This design was run with a modified .lib file in place of the original IHP SG13G2 PDK's. Gate delays, capacitances and power were changed (see the excerpt below), so these are not the results of the original IHP SG13G2. The PDK's .lef, .gds and wire RC files are unchanged.

**src/rtl/lantian_phy_poller.sv**
```systemverilog
// lantian_phy_poller: Avalon-MM master that polls PHY BMSR/PHYSR through the MDIO slave and
// publishes link/speed/duplex/autoneg sideband. Define PHY_POLLER_INIT_EN for a one-shot BMCR write.

module lantian_phy_poller #(
   parameter logic [31:0] POLL_INTERVAL = 32'd5_000_000,
   parameter logic [4:0]  PHYSR_ADDR    = 5'd17,
   parameter int unsigned TIMEOUT       = 4096,
   parameter logic [15:0] BMCR_INIT     = 16'h1200
) (
   input  logic        clk,
   input  logic        reset_n,
   output logic [4:0]  mdio_address,
   output logic        mdio_read,
   output logic        mdio_write,
   output logic [31:0] mdio_writedata,
   input  logic [31:0] mdio_readdata,
   input  logic        mdio_waitrequest,
   output logic        link_up,
   output logic [1:0]  speed,
   output logic        full_duplex,
   output logic        an_done,
   output logic        status_valid,
   output logic        link_change,
   output logic        mdio_error
);

   localparam logic [4:0]      BMSR_ADDR = 5'd1;
   localparam int              TO_W      = $clog2(TIMEOUT + 1);
   localparam logic [TO_W-1:0] TO_LAST   = TO_W'(TIMEOUT - 1);
   localparam logic [31:0]     WAIT_LAST = POLL_INTERVAL - 32'd1;

   typedef enum logic [2:0] {
      ST_WAIT,
      ST_RD_BMSR,
      ST_GAP,
      ST_RD_PHYSR,
      ST_UPDATE
`ifdef PHY_POLLER_INIT_EN
      , ST_INIT_WR
`endif
   } state_t;

`ifdef PHY_POLLER_INIT_EN
   localparam state_t RESET_STATE = ST_INIT_WR;
`else
   localparam state_t RESET_STATE = ST_WAIT;
`endif

   state_t          state, next_state;
   logic [31:0]     timer;
   logic [TO_W-1:0] to_cnt;
   logic            in_txn;
   logic            txn_done;
   logic            txn_expired;
   logic            cap_an, cap_link, cap_resolved, cap_duplex;
   logic [1:0]      cap_speed;
   logic            new_link;
   logic            readdata_unused;

   assign readdata_unused = &{1'b0, mdio_readdata[31:16], mdio_readdata[12],
                              mdio_readdata[9:6], mdio_readdata[4:0]};

   assign txn_done    = in_txn && !mdio_waitrequest;
   assign txn_expired = in_txn && mdio_waitrequest && (to_cnt == TO_LAST);
   assign new_link    = cap_link && cap_resolved;

`ifdef PHY_POLLER_INIT_EN
   // Reset parks the FSM in INIT_WR, so the write strobe is gated to stay low while reset holds.
   assign mdio_write     = reset_n && (state == ST_INIT_WR);
   assign mdio_writedata = mdio_write ? {16'h0000, BMCR_INIT} : 32'h0000_0000;
`else
   assign mdio_write     = 1'b0;
   assign mdio_writedata = 32'h0000_0000;
`endif

   always_comb begin
      next_state   = state;
      in_txn       = 1'b0;
      mdio_read    = 1'b0;
      mdio_address = 5'd0;
      case (state)
         ST_WAIT: begin
            if (timer == WAIT_LAST) next_state = ST_RD_BMSR;
         end
         ST_RD_BMSR: begin
            in_txn       = 1'b1;
            mdio_read    = 1'b1;
            mdio_address = BMSR_ADDR;
            if (!mdio_waitrequest)        next_state = ST_GAP;
            else if (to_cnt == TO_LAST)   next_state = ST_WAIT;
         end
         ST_GAP: begin
            next_state = ST_RD_PHYSR;
         end
         ST_RD_PHYSR: begin
            in_txn       = 1'b1;
            mdio_read    = 1'b1;
            mdio_address = PHYSR_ADDR;
            if (!mdio_waitrequest)        next_state = ST_UPDATE;
            else if (to_cnt == TO_LAST)   next_state = ST_WAIT;
         end
         ST_UPDATE: begin
            next_state = ST_WAIT;
         end
`ifdef PHY_POLLER_INIT_EN
         ST_INIT_WR: begin
            in_txn = 1'b1;
            if (!mdio_waitrequest || (to_cnt == TO_LAST)) next_state = ST_WAIT;
         end
`endif
         default: begin
            next_state = ST_WAIT;
         end
      endcase
   end

   always_ff @(posedge clk or negedge reset_n) begin
      if (!reset_n) state <= RESET_STATE;
      else          state <= next_state;
   end

   // Poll timer restarts from zero on every WAIT entry, so the interval is measured end-to-start.
   always_ff @(posedge clk or negedge reset_n) begin
      if (!reset_n)                                    timer <= 32'd0;
      else if ((state == ST_WAIT) && (timer != WAIT_LAST)) timer <= timer + 32'd1;
      else                                             timer <= 32'd0;
   end

   always_ff @(posedge clk or negedge reset_n) begin
      if (!reset_n)                                           to_cnt <= '0;
      else if (in_txn && mdio_waitrequest && (to_cnt != TO_LAST)) to_cnt <= to_cnt + 1'b1;
      else                                                    to_cnt <= '0;
   end

   always_ff @(posedge clk or negedge reset_n) begin
      if (!reset_n) begin
         cap_an       <= 1'b0;
         cap_link     <= 1'b0;
         cap_resolved <= 1'b0;
         cap_duplex   <= 1'b0;
         cap_speed    <= 2'b00;
      end else begin
         if ((state == ST_RD_BMSR) && txn_done) cap_an <= mdio_readdata[5];
         if ((state == ST_RD_PHYSR) && txn_done) begin
            cap_speed    <= mdio_readdata[15:14];
            cap_duplex   <= mdio_readdata[13];
            cap_resolved <= mdio_readdata[11];
            cap_link     <= mdio_readdata[10];
         end
      end
   end

   // Sideband outputs change only in UPDATE; a timed-out poll never reaches it.
   always_ff @(posedge clk or negedge reset_n) begin
      if (!reset_n) begin
         link_up      <= 1'b0;
         speed        <= 2'b00;
         full_duplex  <= 1'b0;
         an_done      <= 1'b0;
         status_valid <= 1'b0;
         link_change  <= 1'b0;
         mdio_error   <= 1'b0;
      end else begin
         link_change <= 1'b0;
         if (txn_expired) mdio_error <= 1'b1;
         if (state == ST_UPDATE) begin
            link_up      <= new_link;
            link_change  <= (new_link != link_up);
            speed        <= cap_speed;
            full_duplex  <= cap_duplex;
            an_done      <= cap_an;
            status_valid <= 1'b1;
         end
      end
   end

endmodule

```
**config.mk**
```make
export PLATFORM = ihp-sg13g2
export DESIGN_NAME = lantian_phy_poller
export DESIGN_NICKNAME = d
export VERILOG_FILES = /design/src/rtl/lantian_phy_poller.sv
export SDC_FILE = /design/constraint.sdc
export NUM_CORES = 1
export LEC_CHECK = 0
export ABC_AREA = 1
export BUFFER_PORTS_ARGS = -buffer_cell sg13g2_buf_2
export CAP_MARGIN = 20
export CORE_MARGIN = 20
export CORE_UTILIZATION = 45
export CTS_CLUSTER_DIAMETER = 30
export DETAILED_ROUTE_END_ITERATION = 16
export GPL_TIMING_DRIVEN = 0
export LIB_FILES = /design/modified/sg13g2_stdcell_typ_1p20V_25C.lib
export PLACE_DENSITY = 0.71
export SYNTH_ARGS = -nofsm -noshare
export SYNTH_HDL_FRONTEND = slang
export SYNTH_SLANG_ARGS = --single-unit
```
**constraint.sdc**
```tcl
create_clock -name clk -period 2.2 [get_ports clk]
set_input_delay 0.11 -clock clk [delete_from_list [all_inputs] [get_ports clk]]
set_output_delay 0.11 -clock clk [all_outputs]
set_load 0.03 [all_outputs]
```
**ihp-sg13g2_excerpts/config.mk**
```make
# Some lines of ihp-sg13g2/config.mk
# A value set with ?= is a default, which the design's own settings replace.
export DONT_USE_CELLS += \
sg13g2_lgcp_1 \
sg13g2_sighold \
sg13g2_slgcp_1 \
sg13g2_dfrbp_2
export CORE_MARGIN ?= 17.5
export PLACE_DENSITY ?= 0.65
export MIN_ROUTING_LAYER    ?= Metal2
export MAX_ROUTING_LAYER    ?= Metal5
```
**ihp-sg13g2_excerpts/tech.lef**
```lef
# Some lines of ihp-sg13g2/lef/sg13g2_tech.lef
LAYER Metal1
  TYPE ROUTING ;
  DIRECTION HORIZONTAL ;
  PITCH 0.42 ;
  WIDTH 0.16 ;
END Metal1
LAYER Metal2
  TYPE ROUTING ;
  DIRECTION VERTICAL ;
  PITCH 0.48 ;
  WIDTH 0.20 ;
END Metal2
LAYER Metal3
  TYPE ROUTING ;
  DIRECTION HORIZONTAL ;
  PITCH 0.42 ;
  WIDTH 0.20 ;
END Metal3
LAYER Metal4
  TYPE ROUTING ;
  DIRECTION VERTICAL ;
  PITCH 0.48 ;
  WIDTH 0.20 ;
END Metal4
LAYER Metal5
  TYPE ROUTING ;
  DIRECTION HORIZONTAL ;
  PITCH 0.42 ;
  WIDTH 0.20 ;
END Metal5
# Some lines of ihp-sg13g2/lef/sg13g2_stdcell.lef
SITE CoreSite
  CLASS CORE ;
  SIZE 0.48 BY 3.78 ;
END CoreSite
```
**ihp-sg13g2_excerpts/setRC.tcl**
```tcl
# Some lines of ihp-sg13g2/setRC.tcl
# kohm/um and pF/um, for estimates until the routed wires are extracted.
set_layer_rc -layer Metal2 -resistance 2.53519E-03 -capacitance 1.69121E-04
set_layer_rc -layer Metal3 -resistance 1.54329E-03 -capacitance 1.82832E-04
set_layer_rc -layer Metal4 -resistance 6.31424E-04 -capacitance 1.66454E-04
set_layer_rc -layer Metal5 -resistance 6.84051E-04 -capacitance 8.57431E-05
set_wire_rc -signal -resistance 2.07259E-03 -capacitance 1.73072E-04
set_wire_rc -clock -resistance 2.48603E-03 -capacitance 1.44812E-04
```
**ihp-sg13g2_excerpts/modified/cells.lib**
```liberty
/* Modified .lib (not the original IHP SG13G2 values) */
/* Excerpt of the modified library that the flow read. Cells: for some kinds of gate, the type with
   the most total area after synthesis of the first run. Some cells of the worst setup path after
   synthesis of the first run are included. Delay tables are given for some arcs of that path, cut
   to the rows and columns near its slews and loads. Of an arc's conditions, only those that set its
   delay on the path are kept. The other tables are samples, cut to their first index points. Other
   cells, attributes and tables are omitted. */
/* /design/modified/sg13g2_stdcell_typ_1p20V_25C.lib (modified) */
library (sg13g2_stdcell_typ_1p20V_25C) {
  delay_model : table_lookup;
  capacitive_load_unit (1,pf);
  leakage_power_unit : "1pW";
  time_unit : "1ns";
  voltage_unit : "1V";
  nom_voltage : 1.2;
  power_lut_template (POWER_7x7ds1) {
    variable_1 : input_transition_time;
    variable_2 : total_output_net_capacitance;
  }
  lu_table_template (TIMING_DELAY_7x7ds1) {
    variable_1 : input_net_transition;
    variable_2 : total_output_net_capacitance;
  }
  power_lut_template (passive_POWER_7x1ds1) {
    variable_1 : input_transition_time;
  }
  cell (sg13g2_a21oi_1) {
    area : 9.072;
    cell_leakage_power : 76.6996;
    pin (Y) {
      direction : "output";
      function : "!((A1*A2)+B1)";
      timing () {
        related_pin : "A1";
        timing_sense : negative_unate;
        timing_type : combinational;
        cell_rise (TIMING_DELAY_7x7ds1) {
          index_1 ("0.0186, 0.0966");
          index_2 ("0.001, 0.0234, 0.039");
          values ( \
            "0.0516012, 0.196573, 0.29561", \
            "0.0799126, 0.232278, 0.331781" \
          );
        }
      }
    }
    pin (A1) {
      direction : "input";
      capacitance : 0.00280295;
    }
    pin (A2) {
      direction : "input";
      capacitance : 0.00283603;
    }
    pin (B1) {
      direction : "input";
      capacitance : 0.00267681;
    }
  }
  cell (sg13g2_and3_1) {
    area : 12.7008;
    cell_leakage_power : 131.996;
    pin (X) {
      direction : "output";
      function : "(A*B*C)";
      timing () {
        related_pin : "A";
        timing_sense : positive_unate;
        timing_type : combinational;
        cell_rise (TIMING_DELAY_7x7ds1) {
          index_1 ("0.0186, 0.0966");
          index_2 ("0.001, 0.0234");
          values ( \
            "0.0872034, 0.160543", \
            "0.118049, 0.191883" \
          );
        }
      }
    }
    pin (A) {
      direction : "input";
      capacitance : 0.00276393;
    }
    pin (B) {
      direction : "input";
      capacitance : 0.00274071;
    }
    pin (C) {
      direction : "input";
      capacitance : 0.0027495;
    }
  }
  cell (sg13g2_buf_1) {
    area : 7.2576;
    cell_leakage_power : 81.6346;
    pin (X) {
      direction : "output";
      function : "A";
      timing () {
        related_pin : "A";
        timing_sense : positive_unate;
        timing_type : combinational;
        cell_rise (TIMING_DELAY_7x7ds1) {
          index_1 ("0.0186, 0.0966, 0.174");
          index_2 ("0.001, 0.0234, 0.039");
          values ( \
            "0.0332996, 0.0772611, 0.106457", \
            "0.0555928, 0.0999828, 0.129226", \
            "0.069538, 0.114422, 0.14361" \
          );
        }
      }
    }
    pin (A) {
      direction : "input";
      capacitance : 0.00210495;
    }
  }
  cell (sg13g2_dfrbpq_1) {
    area : 48.9888;
    cell_leakage_power : 724.933;
    pin (Q) {
      direction : "output";
      function : "IQ";
      timing () {
        related_pin : "CLK";
        timing_sense : non_unate;
        timing_type : rising_edge;
        cell_rise (TIMING_DELAY_7x7ds1) {
          index_1 ("0.0186, 0.0966");
          index_2 ("0.001, 0.0234");
          values ( \
            "0.126613, 0.17946", \
            "0.157045, 0.210359" \
          );
        }
      }
    }
    pin (CLK) {
      direction : "input";
      capacitance : 0.00310204;
      internal_power () {
        rise_power (passive_POWER_7x1ds1) {
          index_1 ("0.0186, 0.0966, 0.174");
          values ( \
            "0.0130352, 0.0125794, 0.0126105" \
          );
        }
      }
    }
    pin (D) {
      direction : "input";
      capacitance : 0.00158997;
    }
    pin (RESET_B) {
      direction : "input";
      capacitance : 0.00569706;
    }
    ff (IQ,IQN) {
      clear : "RESET_B'";
      clocked_on : "CLK";
      next_state : "D";
    }
  }
  cell (sg13g2_inv_1) {
    area : 5.4432;
    cell_leakage_power : 73.0837;
    pin (Y) {
      direction : "output";
      function : "!(A)";
      timing () {
        related_pin : "A";
        timing_sense : negative_unate;
        timing_type : combinational;
        cell_rise (TIMING_DELAY_7x7ds1) {
          index_1 ("0.0186, 0.0966, 0.174");
          index_2 ("0.001, 0.0234, 0.039");
          values ( \
            "0.0152179, 0.0628237, 0.0948214", \
            "0.0294767, 0.0942605, 0.127533", \
            "0.0365999, 0.119162, 0.156315" \
          );
        }
      }
      internal_power () {
        related_pin : "A";
        rise_power (POWER_7x7ds1) {
          index_1 ("0.0186, 0.0966");
          index_2 ("0.001, 0.0234");
          values ( \
            "0.00238384, 0.00306547", \
            "0.00238313, 0.00268603" \
          );
        }
      }
    }
    pin (A) {
      direction : "input";
      capacitance : 0.00387106;
    }
  }
  cell (sg13g2_mux2_1) {
    area : 18.144;
    cell_leakage_power : 337.484;
    pin (X) {
      direction : "output";
      function : "(!S*A0)+(S*A1)";
      timing () {
        related_pin : "A0";
        timing_sense : positive_unate;
        timing_type : combinational;
        cell_rise (TIMING_DELAY_7x7ds1) {
          index_1 ("0.0186, 0.0966, 0.174");
          index_2 ("0.001, 0.0234, 0.039");
          values ( \
            "0.0653205, 0.123709, 0.160411", \
            "0.0946831, 0.153347, 0.190128", \
            "0.114664, 0.174066, 0.210966" \
          );
        }
      }
    }
    pin (A0) {
      direction : "input";
      capacitance : 0.00361472;
    }
    pin (A1) {
      direction : "input";
      capacitance : 0.00374999;
    }
    pin (S) {
      direction : "input";
      capacitance : 0.0065654;
    }
  }
  cell (sg13g2_nand2_1) {
    area : 7.2576;
    cell_leakage_power : 69.8712;
    pin (Y) {
      direction : "output";
      function : "!(A*B)";
      internal_power () {
        related_pin : "B";
        rise_power (POWER_7x7ds1) {
          index_1 ("0.0186, 0.0966");
          index_2 ("0.001, 0.0234, 0.039");
          values ( \
            "0.00339513, 0.00365192, 0.00360896", \
            "0.00312961, 0.00341498, 0.00342403" \
          );
        }
      }
    }
    pin (A) {
      direction : "input";
      capacitance : 0.00357855;
    }
    pin (B) {
      direction : "input";
      capacitance : 0.00369287;
    }
  }
  cell (sg13g2_nand2_2) {
    area : 10.8864;
    pin (Y) {
      direction : "output";
      function : "!(A*B)";
      timing () {
        related_pin : "B";
        timing_sense : negative_unate;
        timing_type : combinational;
        cell_fall (TIMING_DELAY_7x7ds1) {
          index_1 ("0.0186, 0.0966, 0.174");
          index_2 ("0.001, 0.0468");
          values ( \
            "0.0254902, 0.101221", \
            "0.0435902, 0.129316", \
            "0.053752, 0.153294" \
          );
        }
      }
    }
    pin (A) {
      direction : "input";
      capacitance : 0.00693361;
    }
    pin (B) {
      direction : "input";
      capacitance : 0.00708428;
    }
  }
  cell (sg13g2_nand4_1) {
    area : 10.8864;
    pin (Y) {
      direction : "output";
      function : "!(A*B*C*D)";
      timing () {
        related_pin : "A";
        timing_sense : negative_unate;
        timing_type : combinational;
        cell_fall (TIMING_DELAY_7x7ds1) {
          index_1 ("0.0186, 0.0966, 0.174");
          index_2 ("0.001, 0.0234");
          values ( \
            "0.0434281, 0.17952", \
            "0.0632957, 0.204821", \
            "0.0772943, 0.230086" \
          );
        }
      }
    }
    pin (A) {
      direction : "input";
      capacitance : 0.00356008;
    }
    pin (B) {
      direction : "input";
      capacitance : 0.00373282;
    }
    pin (C) {
      direction : "input";
      capacitance : 0.00375605;
    }
    pin (D) {
      direction : "input";
      capacitance : 0.00371918;
    }
  }
  cell (sg13g2_nor2_1) {
    area : 7.2576;
    cell_leakage_power : 93.7036;
    pin (Y) {
      direction : "output";
      function : "!(A+B)";
    }
    pin (A) {
      direction : "input";
      capacitance : 0.00325353;
    }
    pin (B) {
      direction : "input";
      capacitance : 0.00312339;
    }
  }
  cell (sg13g2_nor2b_2) {
    area : 12.7008;
    pin (Y) {
      direction : "output";
      function : "!(A+!B_N)";
      timing () {
        related_pin : "A";
        timing_sense : negative_unate;
        timing_type : combinational;
        cell_rise (TIMING_DELAY_7x7ds1) {
          index_1 ("0.0186, 0.0966, 0.174");
          index_2 ("0.001, 0.0468, 0.078");
          values ( \
            "0.0285714, 0.155234, 0.239096", \
            "0.0477139, 0.188086, 0.272078", \
            "0.057384, 0.219314, 0.304504" \
          );
        }
      }
    }
    pin (A) {
      direction : "input";
      capacitance : 0.00606867;
    }
    pin (B_N) {
      direction : "input";
      capacitance : 0.0028681;
    }
  }
  cell (sg13g2_o21ai_1) {
    area : 9.072;
    cell_leakage_power : 121.574;
    pin (Y) {
      direction : "output";
      function : "!((A1+A2)*B1)";
      timing () {
        related_pin : "A1";
        timing_sense : negative_unate;
        timing_type : combinational;
        cell_rise (TIMING_DELAY_7x7ds1) {
          index_1 ("0.0186, 0.0966, 0.174");
          index_2 ("0.001, 0.0234");
          values ( \
            "0.0688467, 0.230336", \
            "0.0982087, 0.263713", \
            "0.117301, 0.292278" \
          );
        }
      }
    }
    pin (A1) {
      direction : "input";
      capacitance : 0.00320297;
    }
    pin (A2) {
      direction : "input";
      capacitance : 0.00317357;
    }
    pin (B1) {
      direction : "input";
      capacitance : 0.00304915;
    }
  }
  cell (sg13g2_or2_1) {
    area : 9.072;
    cell_leakage_power : 87.3202;
    pin (X) {
      direction : "output";
      function : "(A+B)";
      timing () {
        related_pin : "A";
        timing_sense : positive_unate;
        timing_type : combinational;
        cell_rise (TIMING_DELAY_7x7ds1) {
          index_1 ("0.0186, 0.0966, 0.174");
          index_2 ("0.001, 0.0234");
          values ( \
            "0.0360747, 0.0782982", \
            "0.0598595, 0.102418", \
            "0.0751981, 0.118313" \
          );
        }
      }
    }
    pin (A) {
      direction : "input";
      capacitance : 0.00244406;
    }
    pin (B) {
      direction : "input";
      capacitance : 0.00227415;
    }
  }
  cell (sg13g2_tielo) {
    area : 7.2576;
    cell_leakage_power : 50.3278;
    pin (L_LO) {
      direction : "output";
      function : "0";
    }
  }
  cell (sg13g2_xnor2_1) {
    area : 14.5152;
    cell_leakage_power : 251.249;
    pin (Y) {
      direction : "output";
      function : "!(A^B)";
      timing () {
        related_pin : "B";
        timing_sense : positive_unate;
        timing_type : combinational;
        when : "A";
        cell_fall (TIMING_DELAY_7x7ds1) {
          index_1 ("0.0186, 0.0966");
          index_2 ("0.001, 0.0234");
          values ( \
            "0.0460415, 0.104442", \
            "0.0665331, 0.126477" \
          );
        }
      }
    }
    pin (A) {
      direction : "input";
      capacitance : 0.00736454;
    }
    pin (B) {
      direction : "input";
      capacitance : 0.00666569;
    }
  }
}
```
(results with the modified .lib)
# ---- Yosys cells after proc, flatten, opt, wreduce, memory -nomap -nowiden
# Index checks and enable logic that the tools add are counted.
dict set report word_totals {
  regBits 62
  in_bits 35
  output_inout_bits 47
}
dict set report classes {
  n_addsub 2
  eq_ne 10
  n_mux 10
  n_reduce_logical 11
}
# operator n
set op_table {}
lappend op_table {{adder 32 x 1 -> 32 bit (second input constant)} 1}
lappend op_table {{equality test 32 x 23 -> 1 bit (second input constant)} 1}
lappend op_table {{two-way mux 32 bit} 1}
lappend op_table {{inequality test 32 x 23 -> 1 bit (second input constant)} 1}
lappend op_table {{adder 13 x 1 -> 13 bit (second input constant)} 1}
lappend op_table {{equality test 13 x 12 -> 1 bit (second input constant)} 1}
lappend op_table {{two-way mux 13 bit} 1}
lappend op_table {{inequality test 13 x 12 -> 1 bit (second input constant)} 1}
lappend op_table {{two-way mux 3 bit} 4}
lappend op_table {{one-hot mux 3 bit (4 select lines)} 1}
lappend op_table {{one-hot mux 5 bit (2 select lines)} 1}
lappend op_table {{logical AND 1 bit} 8}
lappend op_table {{equality test 3 x 2 -> 1 bit (second input constant)} 2}
lappend op_table {{equality test 3 x 1 -> 1 bit (second input constant)} 1}
lappend op_table {{equality test 3 bit (second input constant)} 1}
lappend op_table {{logical NOT 3 bit} 1}
lappend op_table {{two-way mux 1 bit} 2}
lappend op_table {{inequality test 2 bit (second input constant)} 1}
lappend op_table {{OR reduction 2 bit} 1}
lappend op_table {{logical NOT 1 bit} 1}
lappend op_table {{inequality test 1 bit} 1}

# ---- Logic depth before layout (Yosys ltp)
# Gate-level depths: netlist of the first run.
dict set report depth {
  ltp_word 6
  ltp_mapped 26
}

# ---- Worst setup path after synthesis of the first run
# Ideal clock, no wire load.
dict set report synth_path {
  path_type {reg-to-reg}
  startpoint {register timer[0]}
  endpoint {register timer[31]}
  setup_time_ns 0.095
  arrival_time_ns 1.516
  slack_ns 0.589
  path_stages_with_launch 16
  path_cell_list {dfrbpq_1 -> nand2_2 -> nor2b_2 -> nand4_1 -> nor2b_2 -> nand4_1 -> nor2b_2 -> nand4_1 -> nor2b_2 -> nand4_1 -> nor2b_2 -> nand4_1 -> nor2b_2 -> nand4_1 -> xnor2_1 -> nor2b_2}
}
dict set report synth_between {
  elab_chain_cells 3
}
# item line_no
set synth_lines {}
lappend synth_lines {{from (decl)} 50} ;# logic [31:0] timer;
lappend synth_lines {{from (signal assigned)} 125} ;# else if ((state == ST_WAIT) && (timer != WAIT_LAST)) timer <= timer + 32'd1;
lappend synth_lines {{parallel branches: the longest is 2 deep, another holds adder 32 x 1 -> 32 bit} --}
lappend synth_lines {{two-way mux 32 bit (*)} 125}
# Every way passes the cells marked *.
# A chain may end at the register's enable or synchronous reset.

# ---- Final worst setup path of the first run
dict set report layout_path {
  startpoint {register timer[0]}
  endpoint {register timer[30]}
}
# The elaborated chain is that of the path after synthesis.

# ---- Use of the excerpt's cells after synthesis of the first run
# lib_cell n area_um2
set synth_cells_by_type {}
lappend synth_cells_by_type {dfrbpq_1 62 3037.3}
lappend synth_cells_by_type {inv_1 88 479.0}
lappend synth_cells_by_type {nand2_1 45 326.6}
lappend synth_cells_by_type {buf_1 40 290.3}
lappend synth_cells_by_type {nor2_1 35 254.0}
lappend synth_cells_by_type {o21ai_1 19 172.4}
lappend synth_cells_by_type {nand4_1 11 119.8}
lappend synth_cells_by_type {a21oi_1 12 108.9}
lappend synth_cells_by_type {nor2b_2 7 88.9}
lappend synth_cells_by_type {mux2_1 4 72.6}
lappend synth_cells_by_type {and3_1 3 38.1}
lappend synth_cells_by_type {or2_1 4 36.3}
lappend synth_cells_by_type {xnor2_1 2 29.0}
lappend synth_cells_by_type {nand2_2 2 21.8}
lappend synth_cells_by_type {tielo 1 7.3}
lappend synth_cells_by_type {{types not in the excerpt (9)} 37 348.4}
lappend synth_cells_by_type {{all cells} 372 5430.5}

# ---- Cell delays on the worst setup path before layout of the first run
# Ideal clock, no wire load.
dict set report synth_launch {
  path_type {reg-to-reg}
  launch_clock_arrival_ns 0.0000
}
# lib_cell pins edge_in_out input_transition_ns load_pF arc_delay_ns t_out_ns
set synth_arcs {}
lappend synth_arcs {dfrbpq_1 {CLK to Q} {rise to rise} 0.0000 0.0113 0.1437 0.1437}
lappend synth_arcs {nand2_2 {B to Y} {rise to fall} 0.0460 0.0131 0.0528 0.1964}
lappend synth_arcs {nor2b_2 {A to Y} {fall to rise} 0.0412 0.0075 0.0528 0.2492}
lappend synth_arcs {nand4_1 {A to Y} {rise to fall} 0.0491 0.0118 0.1180 0.3672}
lappend synth_arcs {nor2b_2 {A to Y} {fall to rise} 0.1261 0.0075 0.0726 0.4398}
lappend synth_arcs {nand4_1 {A to Y} {rise to fall} 0.0624 0.0097 0.1086 0.5484}
lappend synth_arcs {nor2b_2 {A to Y} {fall to rise} 0.1106 0.0141 0.0908 0.6392}
lappend synth_arcs {nand4_1 {A to Y} {rise to fall} 0.0831 0.0114 0.1250 0.7643}
lappend synth_arcs {nor2b_2 {A to Y} {fall to rise} 0.1250 0.0109 0.0833 0.8476}
lappend synth_arcs {nand4_1 {A to Y} {rise to fall} 0.0738 0.0114 0.1224 0.9700}
lappend synth_arcs {nor2b_2 {A to Y} {fall to rise} 0.1244 0.0109 0.0832 1.0531}
lappend synth_arcs {nand4_1 {A to Y} {rise to fall} 0.0737 0.0122 0.1276 1.1807}
lappend synth_arcs {nor2b_2 {A to Y} {fall to rise} 0.1307 0.0218 0.1202 1.3008}
lappend synth_arcs {nand4_1 {A to Y} {rise to fall} 0.1125 0.0066 0.1024 1.4032}
lappend synth_arcs {xnor2_1 {B to Y} {fall to fall} 0.0920 0.0059 0.0784 1.4816}
lappend synth_arcs {nor2b_2 {A to Y} {fall to rise} 0.0361 0.0016 0.0345 1.5161}
dict set report synth_capture {
  arrival_time_ns 1.5161
  required_ns 2.1047
  slack_ns 0.5885
}

(results with the modified .lib)
==> results of run 1 <==
worst min-delay path by stage:
stage	startpoint	to	slack, ns
floorplan	reset_n	an_done$_DFFE_PN0P_	0.19
global placement	to_cnt[12]$_DFF_PN0_	to_cnt[12]$_DFF_PN0_	0.21
detailed placement	to_cnt[12]$_DFF_PN0_	to_cnt[12]$_DFF_PN0_	0.21
CTS	mdio_waitrequest	state[2]$_DFFE_PN0P_	0.02
global route	mdio_waitrequest	state[2]$_DFFE_PN0P_	0.01
finish	mdio_waitrequest	state[2]$_DFFE_PN0P_	0.02
metrics by stage:
step / utilization (%) / std cells / hold slack (ns) / power (W) / setup WS (ns)
floorplan: - / 407 / 0.189 / 0.00251 / 0.589
global placement: 50.6 / 426 / 0.212 / 0.00267 / 0.358
detailed placement: 51.6 / 442 / 0.215 / 0.00272 / 0.320
CTS: 55.2 / 461 / 0.0163 / 0.00397 / 0.296
global route: 55.2 / 461 / 0.0101 / 0.00408 / 0.0362
finish: 55.2 / 461 / 0.0222 / 0.00395 / 0.295
layer usage:
layer   part of all wire [%]  vias to the layer above  wire length, um  track usage (%)
Metal1                     -                     1287                -                -
Metal4                   1.3                        2              112                0
Metal2                    55                      993             4690             13.4
Metal5                 0.058                        -                5                0
Metal3                    44                       26             3770             9.32
where the power goes:
part / internal, W / total [W] / switching [W]
logic: 0.000266 / 0.000618 / 0.000353
clock network: 0.000930 / 0.00124 / 0.000312
registers: 0.00204 / 0.00209 / 0.0000533
cell usage in the layout, fill, tap and decap left out, types with 7 or more instances in the layout:
master,netlist,layout
nand4_1,11,11
buf_8,0,16
nand3_1,18,18
nand2_1,45,45
tielo,1,36
buf_1,40,56
o21ai_1,19,19
inv_1,88,88
nor2b_2,7,7
nor2_1,35,35
a21oi_1,12,12
buf_2,0,19
dfrbpq_1,62,62
kinds of logic after synthesis:
logic type      Yosys count
buf+inv                 129
flops                    62
mux                       4
compound gates           32
xor+xnor                  2
other cells               1
simple gates            142
state kept, by name (all words and copies together), names as in the netlist:
| name | cells |
|---|---|
| link_up | 1 |
| speed | 2 |
| timer | 32 |
| link_change | 1 |
| status_valid | 1 |
| to_cnt | 13 |
| cap_duplex | 1 |
| mdio_error | 1 |
| cap_resolved | 1 |
| full_duplex | 1 |
| cap_an | 1 |
| cap_link | 1 |
| cap_speed | 2 |
| an_done | 1 |
| state | 3 |
critical path: stages, from the launching register on:
cell      delay (ns)
dfrbpq_1        0.16
nand2_2         0.06
nor2b_2         0.06
nand4_1         0.15
nor2b_2         0.09
nand4_1         0.13
nor2b_2         0.11
nand4_1         0.15
nor2b_2         0.10
nand4_1         0.15
nor2b_2         0.10
nand4_1         0.15
nor2b_2         0.14
nand2_2         0.07
nor2_2          0.08
xnor2_1         0.05
nor2_1          0.05
layout make-up:
| cell class | count | area share (%) |
|---|---|---|
| tie cells | 36 | 4.09 |
| multi-input cells | 180 | 25.2 |
| inverters | 89 | 7.60 |
| repair buffers | 35 | 4.51 |
| clock buffers | 19 | 6.58 |
| plain buffers | 40 | 4.54 |
| flip-flops and latches | 62 | 47.5 |
==> results.md, run 1 <==
| Result | This run | Unit |
| --- | --- | --- |
| Run status | finished with violations | - |
| Violations in the final reports | fanout limit | - |
| Critical path data required time | 2.30 | ns |
| Clock root buffer master | buf_4 | - |
| Clock skew | 0.00278 | ns |
| Number of placement rows | 28 | - |
| Sequential element share of the synthesized area | 55.9 | % |
| Detail-routed net length per standard cell | 18.6 | um |
| Proportion of layout cells with a drive suffix above 1 | 10.6 | % |
| Deepest level of the CTS H-tree | 4 | - |
| Register bit total from synthesis | 62 | - |
| Number of different library cells in the post-synthesis netlist | 24 | - |
| Yosys top cell area share | 55.9 | % |
| Top cell types by occurrence after synthesis | inv_1, dfrbpq_1, nand2_1, buf_1, nor2_1 | - |
| Setup repair after global routing missed its margin | false | - |
| Avg Cell Area, Syn | 14.6 | um^2 |
| Worst Path Arrival | 2.00 | ns |
| Max Slew Vio Count | 0 | - |
| Total overflow reported by the global router | 0 | - |
| CTS tree | built | - |
| Cells on worst reg2reg path | 16 | - |
| Max Cap Violations | 0 | - |
| Number of buffers inserted by post-CTS setup repair | 0 | - |
| Number of nets still failing antenna checks after routing | 0 | - |
| DP HPWL | 6690 | um |
| Quantity of gates resized following cts | 0 | - |
| Routed wire length | 8580 | um |
| Maximum number of buffers from clock root to sink | 2 | - |
| DR pass1 iterations | 4 | - |
| Origin of the worst setup path | timer[0]$_DFF_PN0_ | - |
| Worst setup endpoint | timer[30]$_DFF_PN0_ | - |
| Antenna violations before repair | 0 | - |
| Via count normalized by instance count | 5.01 | - |
| Reg clk slew, reported paths | 0.02 | ns |
| Final worst-path cycle share | 86.6 | % |
| Later-pin clock latency in the skew report | 0.20 | ns |
| Largest family of logic cells by synthesized area | simple AND/OR/NAND/NOR gates | - |
| Area share of xor/xnor cells in the synthesized design | 0.535 | % |
| Final #Nets | 496 | - |
| Drt initial violations | 68 | - |
| Peak fanout along the critical path | 5 | - |
| Actual transition at the worst max-transition pin | 0.188 | ns |
| Pwr/cell area | 618 | nW/um^2 |
| Cell area after synthesis | 5430 | um^2 |
| Compound-cell area share of the yosys netlist | 5.41 | % |
| Count of final hold-check violations | 0 | - |
| Leakage power summed over all cells | 321 | nW |
| Remaining routing DRC violations | 0 | - |
| Die footprint | 22,500 | um^2 |
| Hold bufs inserted after CTS | 0 | - |
| Type of destination of the critical path | flop | - |
| Most numerous cell in the Yosys netlist | inv_1 | - |
| Peak clock frequency supported by timing | 525 | MHz |
| FF-to-FF setup slack | 0.30 | ns |
| Seq. cell area | 3040 | um^2 |
| Total inserted antenna cells | 0 | - |
| Inserted Clock Buffers | 17 | - |
| Number of fill cells | 669 | - |
| Total negative slack | 0 | ns |
| Commonest register cell after synthesis | dfrbpq_1 | - |
| Type of element launching the critical path | flop | - |
| Post-synthesis cell count | 372 | - |
| Area share of and/or/nand/nor cells after synthesis | 22.4 | % |
| Pin count of the biggest net entering global routing | 17 | - |
| Die height | 150 | um |
| First-pass GRT wire length | 13,800 | um |
| CTS Sinks | 62 | - |
| Max-fanout violation count | 1 | - |
| Port bufs | 19 | - |
| Library cell with the largest summed area after synthesis | dfrbpq_1 | - |
| Overall global routing resource usage | 5.56 | % |
| Top cells by area, synth | dfrbpq_1, inv_1, nand2_1 | - |
| Number of global-route vias before repair | 2,376 | - |
| Well-Tap Cells | 0 | - |
| Hold Crit Depth | 2 | - |
| Class of the most critical setup path | flop to flop | - |
| Core region area | 11,600 | um^2 |
| Relative max-transition margin | 92.5 | % |
| Number of ports placed on the die boundary | 82 | - |
| Post-placement cell area | 5970 | um^2 |
| Post-layout minimum cycle time | 1.90 | ns |
| P&R area growth vs syn | 17.7 | % |
| Final setup vio count | 0 | - |
| Worst IR drop on VDD | 7.73 | mV |
| Design Area, Final | 6390 | um^2 |
| Worst min-delay path category | input pin to flop | - |
| Fraction of synthesized area in multiplexers | 1.34 | % |
| Initial core utilization | 46.9 | % |
| Area of the multi-input gates | 1610 | um^2 |
| Routability-driven placement congestion ratio | 0.519 | - |
| Die W | 150 | um |
| Number of warning messages in the yosys log | 1 | - |
| Routed via count | 2,308 | - |
| R2R Path End | timer[30]$_DFF_PN0_ | - |
| Worst reg2reg startpoint | timer[0]$_DFF_PN0_ | - |
No activity file was read; power rests on OpenSTA's default activity.
==> inputs of run 2 (changes only) <==
- CELL_PAD_IN_SITES_DETAIL_PLACEMENT: unset -> 1
- CELL_PAD_IN_SITES_GLOBAL_PLACEMENT: unset -> 1
- CORE_UTILIZATION: 45 -> 41
- PLACE_DENSITY: 0.71 -> 0.82
- RECOVER_POWER: unset -> 25
(results with the modified .lib)
==> results.md, run 2 (synthesis results as in run 1) <==
| Result | This run | Unit | Change |
| --- | --- | --- | --- |
| Leakage power summed over all cells | 330 | nW | +2.9% |
| Most common library cell in the layout ignoring fill and taps | inv_1 | - |  |
| Run status | finished with violations | - |  |
| Via count normalized by instance count | 5.16 | - | +3.0% |
| Antenna violations before repair | 0 | - | unchanged |
| Overall global routing resource usage | 5.91 | % | +0.35 points |
| P&R area growth vs syn | 17.8 | % | about the same |
| Sw Ratio | 18.6 | % | +0.43 points |
| Number of cells in the design after placement | 442 | - | unchanged |
| Hold Crit Depth | 2 | - | unchanged |
| Final #Nets | 496 | - | unchanged |
| Max Cap Violations | 0 | - | unchanged |
| Proportion of layout cells with a drive suffix above 1 | 10.6 | % | unchanged |
| Maximum number of buffers from clock root to sink | 2 | - | unchanged |
| Max Slew Vio Count | 0 | - | unchanged |
| Peak clock frequency supported by timing | 510 | MHz | -2.9% |
| Peak fanout along the critical path | 5 | - | unchanged |
| Type of element launching the critical path | flop | - |  |
| Reg clk slew, reported paths | 0.02 | ns | about the same |
| Number of nets still failing antenna checks after routing | 0 | - | unchanged |
| Post-placement cell area | 5970 | um^2 | unchanged |
| CTS tree | built | - |  |
| FF-to-FF setup slack | 0.24 | ns | -0.06 ns |
| Class of the most critical setup path | flop to flop | - |  |
| Die footprint | 24,100 | um^2 | +7.1% |
| First-pass GRT wire length | 15,800 | um | +15% |
| Final worst-path cycle share | 89.2 | % | +2.6 points |
| Final setup vio count | 0 | - | unchanged |
| Number of global-route vias before repair | 2,562 | - | +7.8% |
| Violations in the final reports | fanout limit | - |  |
| Largest registers | timer: 32 flops, to_cnt: 13 flops, state: 3 flops | - |  |
| DR pass1 iterations | 5 | - | +1 |
| Pwr/cell area | 621 | nW/um^2 | +0.49% |
| Hold bufs inserted after CTS | 0 | - | unchanged |
| Clock skew | 0.00259 | ns | -0.000185 ns |
| Total overflow reported by the global router | 0 | - | unchanged |
| Total negative slack | 0 | ns | unchanged |
| Non-filler cells in the finished layout | 461 | - | unchanged |
| Number of ports placed on the die boundary | 82 | - | unchanged |
| Drt initial violations | 73 | - | +7.4% |
| Max-fanout violation count | 1 | - | unchanged |
| Detail-routed net length per standard cell | 20.9 | um | +12% |
| Remaining routing DRC violations | 0 | - | unchanged |
| Die height | 155 | um | +3.5% |
| Critical path data required time | 2.30 | ns | about the same |
| Clock share of power | 31.4 | % | about the same |
| Core region area | 12,600 | um^2 | +8.6% |
| DP HPWL | 7720 | um | +15% |
| Design Area, Final | 6400 | um^2 | about the same |
| Later-pin clock latency in the skew report | 0.20 | ns | about the same |
| Relative max-transition margin | 91.8 | % | -0.72 points |
| Deepest level of the CTS H-tree | 4 | - | unchanged |
| Setup repair after global routing missed its margin | false | - |  |
| Die W | 155 | um | +3.5% |
| Inserted Clock Buffers | 17 | - | unchanged |
| Cells on worst reg2reg path | 16 | - | unchanged |
| Largest register FFs | 32 | - | unchanged |
| Initial core utilization | 43.2 | % | -3.7 points |
| Worst min-delay path category | input pin to flop | - |  |
| Type of destination of the critical path | flop | - |  |
| Pin count of the biggest net entering global routing | 17 | - | unchanged |
| Register with the most flip-flops | timer | - |  |
| Worst IR drop on VDD | 5.56 | mV | -28% |
| CTS Sinks | 62 | - | unchanged |
| Switch Pwr | 0.000739 | W | +2.9% |
| Fraction of power consumed by combinational cells | 15.9 | % | +0.2 points |
| Routed wire length | 9640 | um | +12% |
| Internal power | 0.00323 | W | about the same |
| Total inserted antenna cells | 0 | - | unchanged |
| Number of placement rows | 29 | - | +3.6% |
| Well-Tap Cells | 0 | - | unchanged |
| Post-layout minimum cycle time | 1.96 | ns | +0.0573 ns |
| Routed via count | 2,377 | - | +3.0% |
| Actual transition at the worst max-transition pin | 0.206 | ns | +0.0180 ns |
| Highest-count cells in the layout ignoring fill and taps | inv_1, dfrbpq_1, buf_1 | - |  |
| Worst Path Arrival | 2.06 | ns | +0.06 ns |
| Routability-driven placement congestion ratio | 0.549 | - | +5.8% |
| Seq pwr share | 52.7 | % | -0.2 points |
| Count of final hold-check violations | 0 | - | unchanged |
| Clock root buffer master | buf_4 | - |  |
| Port bufs | 19 | - | unchanged |
| PnR Total Power | 0.00397 | W | +0.52% |
## run 2: worst paths after layout
kind	start	to
worst max register to register	timer[0]$_DFF_PN0_	timer[30]$_DFF_PN0_
worst min register to register	to_cnt[12]$_DFF_PN0_	to_cnt[12]$_DFF_PN0_
worst max-delay path	timer[0]$_DFF_PN0_	timer[30]$_DFF_PN0_
min in group asynchronous	reset_n	to_cnt[11]$_DFF_PN0_
max in group asynchronous	reset_n	an_done$_DFFE_PN0P_
worst min-delay path	mdio_waitrequest	state[2]$_DFFE_PN0P_
## run 2: per-layer routing
| metal | share of wire (%) | wire length [um] | global-route usage [%] |
|---|---|---|---|
| Metal5 | 0 | 0 | 0 |
| Metal4 | 0.86 | 83 | 0 |
| Metal3 | 43 | 4120 | 8.91 |
| Metal2 | 56 | 5430 | 15.6 |
## run 2: metrics by stage
step / hold WS, ns / utilization [%] / setup WS [ns]
floorplan: 0.189 / - / 0.589
global placement: 0.212 / 46.6 / 0.323
detailed placement: 0.217 / 47.5 / 0.261
CTS: 0.00924 / 50.8 / 0.242
global route: 0.00676 / 50.9 / 0.0530
finish: 0.0190 / 50.9 / 0.238
## run 2: layout make-up
type	count	area, um^2
fill	916	6180
buffer	40	290
multi-input combinational	180	1610
timing repair buffer	35	287
inverter	89	486
sequential	62	3040
clock buffer	19	421
tie	36	261
## run 2: repair_timing
item / CTS / global route
gates resized for setup: 0 / 1
setup endpoints to repair: 0 / 1
setup buffers: 0 / 0
## run 2: worst max-delay path: stages (launching register included)
cell and delay, ns:
dfrbpq_1 0.16, nand2_2 0.06, nor2b_2 0.07, nand4_1 0.15, nor2b_2 0.08, nand4_1 0.12
nor2b_2 0.11, nand4_1 0.16, nor2b_2 0.10, nand4_1 0.15, nor2b_2 0.11, nand4_1 0.16
nor2b_2 0.16, nand2_2 0.08, nor2_2 0.08, xnor2_1 0.05, nor2_1 0.05
## run 2: power by group through the flow
stage	sequential, W	combinational (W)	clock, W
2_1_floorplan	0.00213	0.000378	0
3_3_place_gp	0.00210	0.000574	0
3_5_place_dp	0.00210	0.000628	0
4_1_cts	0.00209	0.000636	0.00126
5_1_grt	0.00210	0.000697	0.00131
6_report	0.00209	0.000633	0.00125
